`src/rtl/button_press_decoder.sv`:
```
// Pushbutton front end: two-flop synchronizer, debounce filter and press-duration classifier.
// A short press pulses count_up_o on release; a long press pulses count_down_o at the threshold and on each repeat.
module button_press_decoder #(
    parameter int DEBOUNCE_MS     = 20,
    parameter int LONG_MS         = 1000,
    parameter int REPEAT_MS       = 0,
    parameter bit BTN_ACTIVE_HIGH = 1'b1
) (
    input  logic clk_i,
    input  logic rst_n_i,
    input  logic pushbutton_i,
    output logic count_up_o,
    output logic count_down_o,
    output logic pressed_o
);
    localparam int MAX_LR = (LONG_MS > REPEAT_MS) ? LONG_MS : REPEAT_MS;
    localparam int MAX_T  = (MAX_LR > DEBOUNCE_MS) ? MAX_LR : DEBOUNCE_MS;
    localparam int CW     = $clog2(MAX_T + 1);

    localparam logic [CW-1:0] CNT_MAX  = '1;
    localparam logic [CW-1:0] CNT_ONE  = CW'(1);
    localparam logic [CW-1:0] DEB_TGT  = CW'(DEBOUNCE_MS);
    localparam logic [CW-1:0] LONG_TGT = CW'(LONG_MS);
    localparam logic [CW-1:0] REP_TGT  = CW'(REPEAT_MS);
    localparam bit            DEB_ONE  = (DEBOUNCE_MS <= 1);

    typedef enum logic [2:0] {
        IDLE,
        DEB_PRESS,
        SHORT_HELD,
        DEB_REL_SHORT,
        LONG_HELD,
        DEB_REL_LONG
    } state_t;

    state_t        r_state, w_stateNext;
    logic          r_sync1, r_sync2;
    logic          w_btnRaw, w_btnS;
    logic [CW-1:0] r_debCnt, r_holdCnt;
    logic [CW-1:0] w_debNext, w_holdNext, w_debInc, w_holdInc;
    logic          r_up, r_down, r_pressed;
    logic          w_upNext, w_downNext, w_pressedNext;

    assign w_btnRaw  = BTN_ACTIVE_HIGH ? pushbutton_i : ~pushbutton_i;
    assign w_btnS    = r_sync2;
    assign w_debInc  = (r_debCnt == CNT_MAX) ? r_debCnt : r_debCnt + CNT_ONE;
    assign w_holdInc = (r_holdCnt == CNT_MAX) ? r_holdCnt : r_holdCnt + CNT_ONE;

    // Reset loads the released level so a button held through reset needs a full new debounce.
    always_ff @(posedge clk_i or negedge rst_n_i) begin
        if (!rst_n_i) begin
            r_sync1 <= 1'b0;
            r_sync2 <= 1'b0;
        end else begin
            r_sync1 <= w_btnRaw;
            r_sync2 <= r_sync1;
        end
    end

    always_ff @(posedge clk_i or negedge rst_n_i) begin
        if (!rst_n_i) begin
            r_state   <= IDLE;
            r_debCnt  <= '0;
            r_holdCnt <= '0;
            r_up      <= 1'b0;
            r_down    <= 1'b0;
            r_pressed <= 1'b0;
        end else begin
            r_state   <= w_stateNext;
            r_debCnt  <= w_debNext;
            r_holdCnt <= w_holdNext;
            r_up      <= w_upNext;
            r_down    <= w_downNext;
            r_pressed <= w_pressedNext;
        end
    end

    always_comb begin
        w_stateNext   = r_state;
        w_debNext     = r_debCnt;
        w_holdNext    = r_holdCnt;
        w_upNext      = 1'b0;
        w_downNext    = 1'b0;
        w_pressedNext = r_pressed;
        case (r_state)
            IDLE: begin
                if (w_btnS) begin
                    if (DEB_ONE) begin
                        w_stateNext   = SHORT_HELD;
                        w_pressedNext = 1'b1;
                        w_holdNext    = '0;
                    end else begin
                        w_stateNext = DEB_PRESS;
                        w_debNext   = CNT_ONE;
                    end
                end
            end
            DEB_PRESS: begin
                if (!w_btnS) begin
                    w_stateNext = IDLE;
                    w_debNext   = '0;
                end else if (w_debInc == DEB_TGT) begin
                    w_stateNext   = SHORT_HELD;
                    w_pressedNext = 1'b1;
                    w_holdNext    = '0;
                    w_debNext     = '0;
                end else begin
                    w_debNext = w_debInc;
                end
            end
            // Threshold is checked before release so a simultaneous fall still counts as long.
            SHORT_HELD: begin
                if (w_holdInc == LONG_TGT) begin
                    w_downNext = 1'b1;
                    w_holdNext = '0;
                    if (w_btnS) begin
                        w_stateNext = LONG_HELD;
                    end else if (DEB_ONE) begin
                        w_stateNext   = IDLE;
                        w_pressedNext = 1'b0;
                    end else begin
                        w_stateNext = DEB_REL_LONG;
                        w_debNext   = CNT_ONE;
                    end
                end else begin
                    w_holdNext = w_holdInc;
                    if (!w_btnS) begin
                        if (DEB_ONE) begin
                            w_stateNext   = IDLE;
                            w_pressedNext = 1'b0;
                            w_upNext      = 1'b1;
                            w_holdNext    = '0;
                        end else begin
                            w_stateNext = DEB_REL_SHORT;
                            w_debNext   = CNT_ONE;
                        end
                    end
                end
            end
            DEB_REL_SHORT: begin
                if (w_btnS) begin
                    w_stateNext = SHORT_HELD;
                    w_debNext   = '0;
                end else if (w_debInc == DEB_TGT) begin
                    w_stateNext   = IDLE;
                    w_pressedNext = 1'b0;
                    w_upNext      = 1'b1;
                    w_debNext     = '0;
                    w_holdNext    = '0;
                end else begin
                    w_debNext = w_debInc;
                end
            end
            LONG_HELD: begin
                if (REPEAT_MS > 0) begin
                    if (w_holdInc == REP_TGT) begin
                        w_downNext = 1'b1;
                        w_holdNext = '0;
                    end else begin
                        w_holdNext = w_holdInc;
                    end
                end
                if (!w_btnS) begin
                    if (DEB_ONE) begin
                        w_stateNext   = IDLE;
                        w_pressedNext = 1'b0;
                        w_holdNext    = '0;
                    end else begin
                        w_stateNext = DEB_REL_LONG;
                        w_debNext   = CNT_ONE;
                    end
                end
            end
            DEB_REL_LONG: begin
                if (w_btnS) begin
                    w_stateNext = LONG_HELD;
                    w_debNext   = '0;
                end else if (w_debInc == DEB_TGT) begin
                    w_stateNext   = IDLE;
                    w_pressedNext = 1'b0;
                    w_debNext     = '0;
                    w_holdNext    = '0;
                end else begin
                    w_debNext = w_debInc;
                end
            end
            default: begin
                w_stateNext   = IDLE;
                w_debNext     = '0;
                w_holdNext    = '0;
                w_pressedNext = 1'b0;
            end
        endcase
    end

    assign count_up_o   = r_up;
    assign count_down_o = r_down;
    assign pressed_o    = r_pressed;
endmodule
```
`config.mk`:
```
export PLATFORM = ihp-sg13g2
export DESIGN_NAME = button_press_decoder
export DESIGN_NICKNAME = d
export VERILOG_FILES = /design/src/rtl/button_press_decoder.sv
export SDC_FILE = /design/constraint.sdc
export NUM_CORES = 1
export LEC_CHECK = 0
export BUFFER_PORTS_ARGS = -buffer_cell sg13g2_buf_2
export CAP_MARGIN = 10
export CORE_ASPECT_RATIO = 1.2
export CORE_MARGIN = 24
export CORE_UTILIZATION = 50
export CTS_CLUSTER_SIZE = 7
export DETAILED_ROUTE_END_ITERATION = 12
export GPL_TIMING_DRIVEN = 0
export PLACE_DENSITY = 0.69
export SYNTH_ARGS = -nofsm -noshare
export SYNTH_HDL_FRONTEND = slang
export SYNTH_SLANG_ARGS = --single-unit
```
`constraint.sdc`:
```
create_clock -name clk_i -period 2.5 [get_ports clk_i]
set_clock_uncertainty 0.1 [all_clocks]
set_input_delay 0.5 -clock clk_i [delete_from_list [all_inputs] [get_ports clk_i]]
set_output_delay 0.5 -clock clk_i [all_outputs]
set_load 0.1 [all_outputs]
```
### Word level (Yosys, flattened, before mapping)

Index checks and enable logic that the tools add are counted.

| cells by class | value |
|---|---|
| add/sub/neg operators | 2 |
| eq/ne operators | 18 |
| multiplexer cells | 34 |
| bitwise operators | 2 |
| reduce and logical (&&, ||, !) cells | 9 |

Operator list:

| kind | number |
|---|---|
| $mux 10 | 11 |
| $pmux 10 s4 | 2 |
| $eq 10x10->1 const B | 3 |
| $mux 3 | 9 |
| $add 10x1->10 const B | 2 |
| $pmux 3 s6 | 1 |
| $ne 2x2->1 const B | 6 |
| $eq 10x5->1 const B | 1 |
| $mux 1 | 10 |
| $eq 3x2->1 const B | 2 |
| $eq 3x3->1 const B | 2 |
| $ne 3x3->1 const B | 2 |
| $reduce_or 2->1 | 3 |
| $reduce_and 5->1 | 1 |
| $reduce_and 4->1 | 1 |
| $eq 3x1->1 const B | 1 |
| $logic_not 3->1 | 1 |
| $pmux 1 s3 | 1 |
| $reduce_and 3->1 | 1 |
| $reduce_or 3->1 | 1 |
| $ne 2x1->1 const B | 1 |
| $not 1->1 | 2 |
| $reduce_and 2->1 | 1 |

| storage, ports and cells | value |
|---|---|
| register bits after elaboration | 28 |
| input port bits | 3 |
| output and inout port bits | 3 |
| logic and storage cells | 73 |

### Logic depth before layout (Yosys ltp)

Gate-level depths: netlist of run 1.

| logic depth | value |
|---|---|
| word-level depth | 6 |
| depth in mapped cells | 7 |
| mapped depth without buffers | 5 |

### Worst setup path before layout of run 1

Ideal clock, no wire load.

| timing | value |
|---|---|
| path kind | register to register |
| start | reg r_debCnt[3] |
| end | reg r_holdCnt[5] |
| setup time | 0.128 ns |
| arrival time | 0.999 ns |
| required time | 2.272 ns |
| path slack | 1.273 ns |
| cell stages (with the launch flop) | 7 |
| path buffers | 1 |
| clock period less this slack | 1.227 ns |
| cells stage by stage | dfrbpq_1 > or4_1 > or4_1 > o21ai_1 > buf_4 > nand3_1 > a22oi_1 |

| on the way | value |
|---|---|
| longest elaborated chain between the ends | 6 |
| elaborated cells between the ends (all ways) | 8 |
| those cells by class | add/sub: 1; eq/ne: 2; mux: 5 |

Ends and longest elaborated chain:

| element | RTL line | text |
|---|---|---|
| start: declaration | 39 | `logic [CW-1:0] r_debCnt, r_holdCnt;` |
| start signal: assignment | 70 | `r_debCnt <= w_debNext;` |
| $add 10x1->10 or $eq 10x10->1 (tied branches) | 46 | `assign w_debInc = (r_debCnt == CNT_MAX) ? r_debCnt : r_debCnt + CNT_ONE;` |
| $mux 10 * | 46 |  |
| $eq 10x5->1 * | 102, 144, 178 |  |
| $mux 10 * | n/a |  |
| $mux 10, on equally long branches | n/a |  |
| $pmux 10 s4 * | n/a |  |
| end signal: assignment | 71 | `r_holdCnt <= w_holdNext;` |
| end: declaration | 39 |  |

Mark *: on every way between the ends. The rest lies on a longest branch, timed or not. The select of a mux whose other input is x is not followed.
A chain may end at the register's enable or synchronous reset.

### Worst setup path after layout of run 1

| timing | value |
|---|---|
| start | reg r_debCnt[0] |
| end | reg r_holdCnt[6] |

The elaborated chain is that of the path after synthesis.

==> results_dict.tcl, run 1 <==
set metrics [dict create \
    critPathLaunchType "flop" \
    area_growth_pct 6.88 \
    dp_cells 205 \
    worst_ep_arrival_time_ps 1730 \
    synth_top_cell_area_share_pct 47.7 \
    die_w_um 117 \
    synth_top_area_cell "dfrbpq_1" \
    worst-setup-path-type "flop to flop" \
    drive_gt1_share_pct 8.57 \
    status "completed" \
    use_metal4_pct 0 \
    ir_drop_mv 4.62 \
    drtIter0Drc 77 \
    cts_buffers 5 \
    r2r-end "r_holdCnt[6]$_DFFE_PN0P_" \
    cts_sinks 28 \
    grt_use_metal2_pct 13.0 \
    clock_latency_ps 190 \
    cts_tree "built" \
    ctsRootBufferMaster "buf_4" \
    regArea_um2 1370 \
    r2r_slack_ps 740 \
    metal3_usage_pct 6.28 \
    fp.dieArea_um2 15400 \
    rows 21 \
    drt-total-wl_mm 4.88 \
    core_um2 5490 \
    final_antenna_net_count 0 \
    multiInputGateArea_um2 1330 \
    period_share_pct 70.4 \
    dp_hpwl_mm 3.82 \
    synth_warnings 1 \
    drv_slew 0 \
    nWellTaps 0 \
    worst_pin_slew_ps 281 \
    via_per_inst 6.63 \
    initial_utilization_pct 52.4 \
    ys_seq_area_share_pct 47.7 \
    synth_top_flop_cell "dfrbpq_1" \
    synth_cells 189 \
    drv_fanout 0 \
    vias 1393 \
    grt_max_degree 9 \
    ys_ff_latch 28 \
    fillers 298 \
    power.leakage_nw 166 \
    grt.total_usage_pct 4.63 \
    gr-total-overflow 0 \
    fin_nets 215 \
    drt-pass1-iter-count 4 \
    power_density_nw_per_um2 341 \
    ys_types 31 \
    setup_violations 0 \
    antenna_found_initial 0 \
    cp.required_ps 2470 \
    r2r_cells 8 \
    fp.dieH_um 131 \
    top_usage_layer "Metal2" \
    io_pins 6 \
    synth_common_cells "dfrbpq_1 (28), o21ai_1 (28), a21oi_1 (22)" \
    max_freq_mhz 568 \
    io_buffers 5 \
    maxSlewHeadroom_pct 88.8 \
    cp-startpoint "r_debCnt[0]$_DFFE_PN0P_" \
    rsz0062_at_grt "false" \
    holdWs_ps 101 \
    timing.final.hold_violations 0 \
    postSynthAreaPerCell_um2 15.2 \
    syn-num-nets 192 \
    hold_path_class "flop to flop" \
    n_antenna_cell 0 \
    cts.repair.resized 0 \
    clkSlewWorstSetupHoldPaths_ps 50 \
    crit_path_end "r_holdCnt[6]$_DFFE_PN0P_" \
    setup.worst_path.end_class "flop" \
    setup_tns_ps 0 \
    grt_pass1_wl_mm 8.24 \
    postCtsSetupRepairBufs 0 \
    netlist_area_um2 2880 \
    drv_cap 0 \
    drc 0 \
    post_drt_wl_per_cell_um 23.2 \
    gp_congestion 0.467 \
    hold_buffers 0 \
    grt_pass1_vias 1358 \
    r2r_start "r_debCnt[0]$_DFFE_PN0P_" \
    final_cells 210 \
    max-clock-path-buffers 2 \
    h-tree-depth 2 \
    synthTopCellsByArea "dfrbpq_1 (48%), o21ai_1 (8.8%), a21oi_1 (6.9%)" \
    crit_fanout 8 \
    layout_min_cycle_time_ps 1760 \
]
-- routing by layer --
metal / routed length [um] / vias to the layer above / share of wire [%]
Metal5: 0 / - / 0
Metal4: 178 / 0 / 3.7
Metal3: 1950 / 49 / 40
Metal2: 2750 / 621 / 56
Metal1: - / 723 / -
-- metrics by stage --
stage               cell area (um^2)  power, W  utilization, %  setup WS (ps)
floorplan                       2880  0.000835               -           1270
global placement                2920  0.000868            53.2           1160
detailed placement              3000  0.000889            54.7            721
CTS                             3070   0.00105            56.0            715
global route                    3070   0.00110            56.0            557
finish                          3070   0.00105            56.0            740
-- area by class of cell --
class                      count  share of cell area [%]
buffer                         7                    3.07
clock buffer                   5                    2.36
inverter                      15                    2.66
multi-input combinational    139                    43.2
sequential                    28                    44.6
timing repair buffer          16                    4.07
-- worst min path at each step --
stage,end,start,depth (start not counted),slack [ps]
6_report,r_sync2$_DFF_PN0_,r_sync1$_DFF_PN0_,0,100
2_1_floorplan,r_sync2$_DFF_PN0_,r_sync1$_DFF_PN0_,0,80
3_3_place_gp,r_sync2$_DFF_PN0_,r_sync1$_DFF_PN0_,0,90
5_1_grt,r_sync2$_DFF_PN0_,r_sync1$_DFF_PN0_,0,100
3_5_place_dp,r_sync2$_DFF_PN0_,r_sync1$_DFF_PN0_,0,90
4_1_cts,r_sync2$_DFF_PN0_,r_sync1$_DFF_PN0_,0,100
-- where the power goes --
part | switching (W) | internal, W
clock network | 0.0000908 | 0.0000741
registers | 0.0000358 | 0.000669
logic | 0.0000971 | 0.0000796
-- critical path, cell delays in order, from the launching register on --
cell and delay [ps]:
dfrbpq_1 260, nand3b_1 140, or4_1 300, o21ai_1 140
buf_4 130, buf_1 180, buf_8 130, buf_1 160
a21oi_1 110
-- registers in the layout (all words and copies together), names as in the netlist --
register      flops
r_sync1           1
count_up_o        1
r_holdCnt        10
pressed_o         1
r_debCnt         10
count_down_o      1
r_state           3
r_sync2           1
-- placed cells by master (no fill, tap or decap) --
master	netlist	final
dfrbpq_1	28	28
inv_1	15	15
and4_1	1	1
and4_2	1	1
xor2_1	1	1
buf_8	2	2
nor3_1	4	4
nand2_1	13	13
nand4_1	3	3
and3_1	3	3
buf_1	2	13
nor2_2	1	1
a21o_1	4	4
nand3_1	7	7
o21ai_1	28	28
a21oi_1	22	22
and2_1	10	10
nor2_1	8	8
nor4_1	3	3
mux2_1	1	1
buf_2	2	7
nor2b_1	5	5
a22oi_1	5	5
or2_2	1	1
nand3b_1	2	2
xnor2_1	1	1
buf_4	1	6
or4_1	2	2
a221oi_1	1	1
nand2b_1	8	8
or2_1	4	4
-- kinds of logic after synthesis --
group | count (synthesis) | synth area share, %
AOI/OAI and AO/OA | 60 | 19.9
xor gates and xnor gates | 2 | 1.01
buffers and inverters | 22 | 6.12
DFF | 28 | 47.7
muxes | 1 | 0.631
and+or+nand+nor | 76 | 24.6
Note: power is estimated with default switching activity, not from simulation.
==> run 2: changes to the inputs <==
Clock period 2.5 ns to 1.7 ns, I/O delays scaled along.
==> results_dict.tcl, run 2 (same netlist as run 1, synthesis figures left out) <==
set metrics [dict create \
    status "completed" \
    maxSlewHeadroom_pct 88.8 \
    io_pins 6 \
    max-clock-path-buffers 2 \
    gp_congestion 0.467 \
    dp_hpwl_mm 3.82 \
    core_um2 5490 \
    r2r_cells 8 \
    h-tree-depth 2 \
    drc 0 \
    final_cells 212 \
    dpl-instance-area_um2 3000 \
    fin_nets 217 \
    clock_latency_ps 190 \
    setup_violations 0 \
    drtIter0Drc 92 \
    switching_share_pct 21.4 \
    vias 1429 \
    fin_util_pct 56.6 \
    max_freq_mhz 636 \
    n_antenna_cell 0 \
    worst_ep_arrival_time_ps 1540 \
    power_density_nw_per_um2 498 \
    cts_sinks 28 \
    grt.total_usage_pct 4.63 \
    drt-pass1-iter-count 4 \
    grt_pass1_wl_mm 8.24 \
    drv_fanout 0 \
    cp-startpoint "r_debCnt[3]$_DFFE_PN0P_" \
    area_growth_pct 7.95 \
    drt-total-wl_mm 4.97 \
    post_drt_wl_per_cell_um 23.4 \
    r2r_start "r_debCnt[3]$_DFFE_PN0P_" \
    setup.worst_path.end_class "flop" \
    worst-setup-path-type "flop to flop" \
    cts_tree "built" \
    cp_slowest_stage_delay_ps 260 \
    timing.final.hold_violations 0 \
    drv_slew 0 \
    slowest_stage "or4_1" \
    setup_tns_ps 0 \
    drv_cap 0 \
    via_per_inst 6.74 \
    reg_top3 "r_debCnt x10, r_holdCnt x10, r_state x3" \
    internal_power_w 0.00122 \
    critPathLaunchType "flop" \
    dp_cells 205 \
    grt_pass1_vias 1361 \
    switchingPower_w 0.000331 \
    initial_utilization_pct 52.4 \
    hold_path_class "flop to flop" \
    gr-total-overflow 0 \
    nWellTaps 0 \
    r2r_slack_ps 130 \
    crit_path_end "r_holdCnt[9]$_DFFE_PN0P_" \
    io_buffers 5 \
    worst_pin_slew_ps 281 \
    rows 21 \
    clkPwrFrac_pct 15.6 \
    die_w_um 117 \
    r2r-end "r_holdCnt[9]$_DFFE_PN0P_" \
    path_cells "or4_1 > or4_1 > o21ai_1 > buf_4 > buf_4 > buf_8 > buf_2 > a22oi_1" \
    ir_drop_mv 3.39 \
    grt_max_degree 9 \
    rsz0062_at_grt "false" \
    cp.required_ps 1670 \
    power.leakage_nw 164 \
    crit_fanout 8 \
    final_antenna_net_count 0 \
    pwr-share-seq_pct 67.0 \
    layout_min_cycle_time_ps 1570 \
    p_comb_share_pct 17.4 \
    fp.dieH_um 131 \
    ctsRootBufferMaster "buf_4" \
    most-common-layout-cells "o21ai_1 (28), dfrbpq_1 (28), a21oi_1 (22)" \
    hold_buffers 0 \
    finalInstanceArea_um2 3100 \
    period_share_pct 92.5 \
    cts_buffers 5 \
    drive_gt1_share_pct 10.8 \
    antenna_found_initial 0 \
    fp.dieArea_um2 15400 \
    clkSlewWorstSetupHoldPaths_ps 50 \
    holdWs_ps 100 \
]
==> run 2: cell types whose count changed in the layout (fill, tap and decap cells not counted) <==
cell / change
buf_2: +3
buf_1: -2
buf_4: +1
nor2_1: -1
nor2_2: +1
==> run 2: stage by stage <==
| stage | setup slack, ps | power [W] |
|---|---|---|
| floorplan | 473 | 0.00123 |
| global placement | 357 | 0.00128 |
| detailed placement | -78.7 | 0.00131 |
| CTS | 9.23 | 0.00155 |
| global route | 10.1 | 0.00162 |
| finish | 127 | 0.00155 |
==> run 2: power by group through the flow <==
stage | combinational (W) | clock, W | sequential (W)
final | 0.000269 | 0.000241 | 0.00104
after global routing | 0.000298 | 0.000275 | 0.00104
after CTS | 0.000261 | 0.000250 | 0.00103
after detailed placement | 0.000260 | 0 | 0.00105
after global placement | 0.000235 | 0 | 0.00104
after floorplan | 0.000196 | 0 | 0.00103
==> run 2: critical path, delay by kind of cell, from the launching register on <==
| family | cells | cell delay (ps) |
|---|---|---|
| buf+inv | 4 | 450 |
| compound gates | 2 | 210 |
| flops | 1 | 220 |
| simple gates | 2 | 480 |
==> run 2: final cells by class <==
cell class | instances | area [um^2]
timing repair buffer | 18 | 152
fill | 296 | 2380
multi-input combinational | 139 | 1330
sequential | 28 | 1370
clock buffer | 5 | 72.6
inverter | 15 | 81.6
buffer | 7 | 94.3
==> run 2: worst min path at each step <==
stage,start,endpoint,slack (ps),depth (start not counted)
CTS,r_sync1$_DFF_PN0_,r_sync2$_DFF_PN0_,100,0
global route,r_sync1$_DFF_PN0_,r_sync2$_DFF_PN0_,100,0
global placement,r_sync1$_DFF_PN0_,r_sync2$_DFF_PN0_,90,0
detailed placement,r_sync1$_DFF_PN0_,r_sync2$_DFF_PN0_,90,0
finish,r_sync1$_DFF_PN0_,r_sync2$_DFF_PN0_,100,0
floorplan,r_sync1$_DFF_PN0_,r_sync2$_DFF_PN0_,80,0
==> run 2: per-layer routing <==
layer	track usage (%)	wire length [um]	share of wire, %	vias up
Metal1	-	-	-	729
Metal2	13.1	2780	56	640
Metal3	6.26	1970	40	60
Metal4	0	229	4.6	0
Metal5	0	0	0	-
==> run 2: what timing repair did <==
action	in CTS	in global routing
setup buffers	0	2
pin swaps	1	2
setup endpoints to repair	8	9
resized for setup	1	5
==> run 3: changes to the inputs <==
Settings changed: ABC_AREA set to 1, CELL_PAD_IN_SITES_DETAIL_PLACEMENT set to 0, CELL_PAD_IN_SITES_GLOBAL_PLACEMENT set to 2, CORE_UTILIZATION 50 to 39, PLACE_DENSITY 0.69 to not set, PLACE_DENSITY_LB_ADDON set to 0.1.
==> results_dict.tcl, run 3 <==
set metrics [dict create \
    status "complete, but fails checks" \
    violations "setup timing" \
    hold_path_class "flop to flop" \
    die_w_um 127 \
    io_buffers 5 \
    layout_commonest_cell "buf_1" \
    postSynthAreaPerCell_um2 13.7 \
    finalInstanceArea_um2 3590 \
    clkPwrFrac_pct 13.0 \
    drc 0 \
    yosysMostFrequentCell "nand2_1" \
    timing.final.hold_violations 0 \
    synth_common_cells "nand2_1 (49), inv_1 (32), dfrbpq_1 (28)" \
    clock_latency_ps 200 \
    worst-setup-path-type "flop to flop" \
    drv_cap 0 \
    worst_pin_slew_ps 263 \
    fin_nets 285 \
    synth_cells 215 \
    dpl-instance-area_um2 3030 \
    maxSlewHeadroom_pct 89.5 \
    holdWs_ps 103 \
    netlist_area_um2 2950 \
    drtIter0Drc 104 \
    nWellTaps 0 \
    h-tree-depth 2 \
    synthTopCellsByArea "dfrbpq_1 (46%), nand2_1 (12%), inv_1 (5.9%)" \
    gr-total-overflow 0 \
    drt-total-wl_mm 6.13 \
    n_antenna_cell 0 \
    fillers 478 \
    grt_max_degree 9 \
    power_w 0.00194 \
    ctsRootBufferMaster "buf_4" \
    gp_congestion 0.472 \
    cp.required_ps 1690 \
    ys_ff_latch 28 \
    cts_buffers 5 \
    post_drt_wl_per_cell_um 21.9 \
    vias 1650 \
    period_share_pct 100 \
    dpl_worst_slack_ps -305 \
    worst_ep_arrival_time_ps 1690 \
    drv_slew 0 \
    cts_tree "built" \
    setup.worst_path.end_class "flop" \
    switching_share_pct 29.4 \
    ys_seq_area_share_pct 46.5 \
    final_antenna_net_count 0 \
    clkSlewWorstSetupHoldPaths_ps 50 \
    power_density_nw_per_um2 540 \
    drive_gt1_share_pct 19.6 \
    synth_top_area_cell "dfrbpq_1" \
    dp_hpwl_mm 4.09 \
    pwr-share-seq_pct 56.1 \
    synth_top_cell_area_share_pct 46.5 \
    via_per_inst 5.89 \
    regArea_um2 1380 \
    initial_utilization_pct 41.1 \
    syn-num-nets 218 \
    internal_power_w 0.00137 \
    fin_ws_ps -3.23 \
    p_comb_share_pct 31.0 \
    fp.dieArea_um2 18300 \
    drt-pass1-iter-count 4 \
    core_um2 7190 \
    cts_sinks 28 \
    ir_drop_mv 7.41 \
    synth_top_flop_cell "dfrbpq_1" \
    drv_fanout 0 \
    most-common-layout-cells "buf_1 (46), nand2_1 (39), inv_1 (31)" \
    multiInputGateArea_um2 1470 \
    fp.dieH_um 143 \
    reg_top3 "r_debCnt x10, r_holdCnt x10, r_state x3" \
    synth_warnings 1 \
    max-clock-path-buffers 2 \
    hold_buffers 0 \
    setup_violations 1 \
    layout_min_cycle_time_ps 1700 \
    rows 24 \
    crit_fanout 8 \
    max_freq_mhz 587 \
    area_growth_pct 21.6 \
    io_pins 6 \
    grt.total_usage_pct 4.72 \
    switchingPower_w 0.000570 \
    ys_types 19 \
    grt_pass1_wl_mm 9.59 \
    antenna_found_initial 0 \
    fin_util_pct 49.9 \
    grt_pass1_vias 1565 \
    critPathLaunchType "flop" \
    power.leakage_nw 229 \
    rsz0062_at_grt "true" \
]
-- run 3: changes by cell type in the layout (fill, tap and decap cells not counted), moves of 7 or more --
cell     delta
nor3_1      +7
o21ai_1     -9
buf_1      +35
nand2_2    +15
and2_1     -10
a21oi_1     -9
inv_1      +16
nand2_1    +26
-- run 3: repair_timing --
item,CTS,global route
setup buffers,25,28
endpoints found under the setup margin,18,18
gates cloned,0,0
resized for setup,7,27
pin swaps,10,12
-- run 3: worst paths after layout --
kind,start,to,slack [ps],cells past startpoint
worst max-delay path,r_debCnt[0]$_DFFE_PN0P_,r_holdCnt[7]$_DFFE_PN0P_,-3,13
worst min-delay path,r_sync1$_DFF_PN0_,r_sync2$_DFF_PN0_,100,0
worst max register to register,r_debCnt[0]$_DFFE_PN0P_,r_holdCnt[7]$_DFFE_PN0P_,-3,13
worst min register to register,r_sync1$_DFF_PN0_,r_sync2$_DFF_PN0_,100,0
max in group asynchronous,rst_n_i,r_sync1$_DFF_PN0_,670,3
min in group asynchronous,rst_n_i,r_debCnt[9]$_DFFE_PN0P_,420,2
-- run 3: worst max-delay path: stages, from the launching register on --
cell and delay (ps):
dfrbpq_2 200, nand3_1 60, buf_1 80, nor2_2 40
buf_2 80, nand3_1 60, buf_1 90, nand2_1 70
nor3_1 150, nand4_1 160, a21oi_1 190, nand2_2 110
buf_8 100, a21o_1 100
-- run 3: final cells by class --
type	count	area share (%)
clock buffer	5	2.02
inverter	33	5.21
timing repair buffer	60	13.3
sequential	28	38.5
multi-input combinational	154	41.0
-- run 3: cell families (layout without fill, tap and decap cells) --
logic type	Yosys count	after routing	share of synthesized area [%]
and+or+nand+nor	109	109	31.5
xor gates and xnor gates	8	8	3.94
DFF	28	28	46.5
AOI/OAI and AO/OA	37	37	11.7
buffers and inverters	33	98	6.27
-- run 3: through the flow --
stage	std cells	TNS, ps
final	280	-3.23
after global routing	280	-1790
after CTS	255	-31.2
after detailed placement	225	-2980
after global placement	220	-1720
after floorplan	215	0
-- run 3: power groups by stage --
stage	logic (W)	registers (W)	clock network (W)
2_1_floorplan	0.000303	0.00111	0
3_3_place_gp	0.000444	0.00109	0
3_5_place_dp	0.000459	0.00109	0
4_1_cts	0.000503	0.00109	0.000259
5_1_grt	0.000678	0.00110	0.000286
6_report	0.000600	0.00109	0.000251
-- run 3: per-layer routing --
| metal | track usage, % | wire (um) |
|---|---|---|
| Metal3 | 6.05 | 1970 |
| Metal5 | 0 | 5 |
| Metal2 | 13.7 | 3810 |
| Metal4 | 0.0261 | 340 |
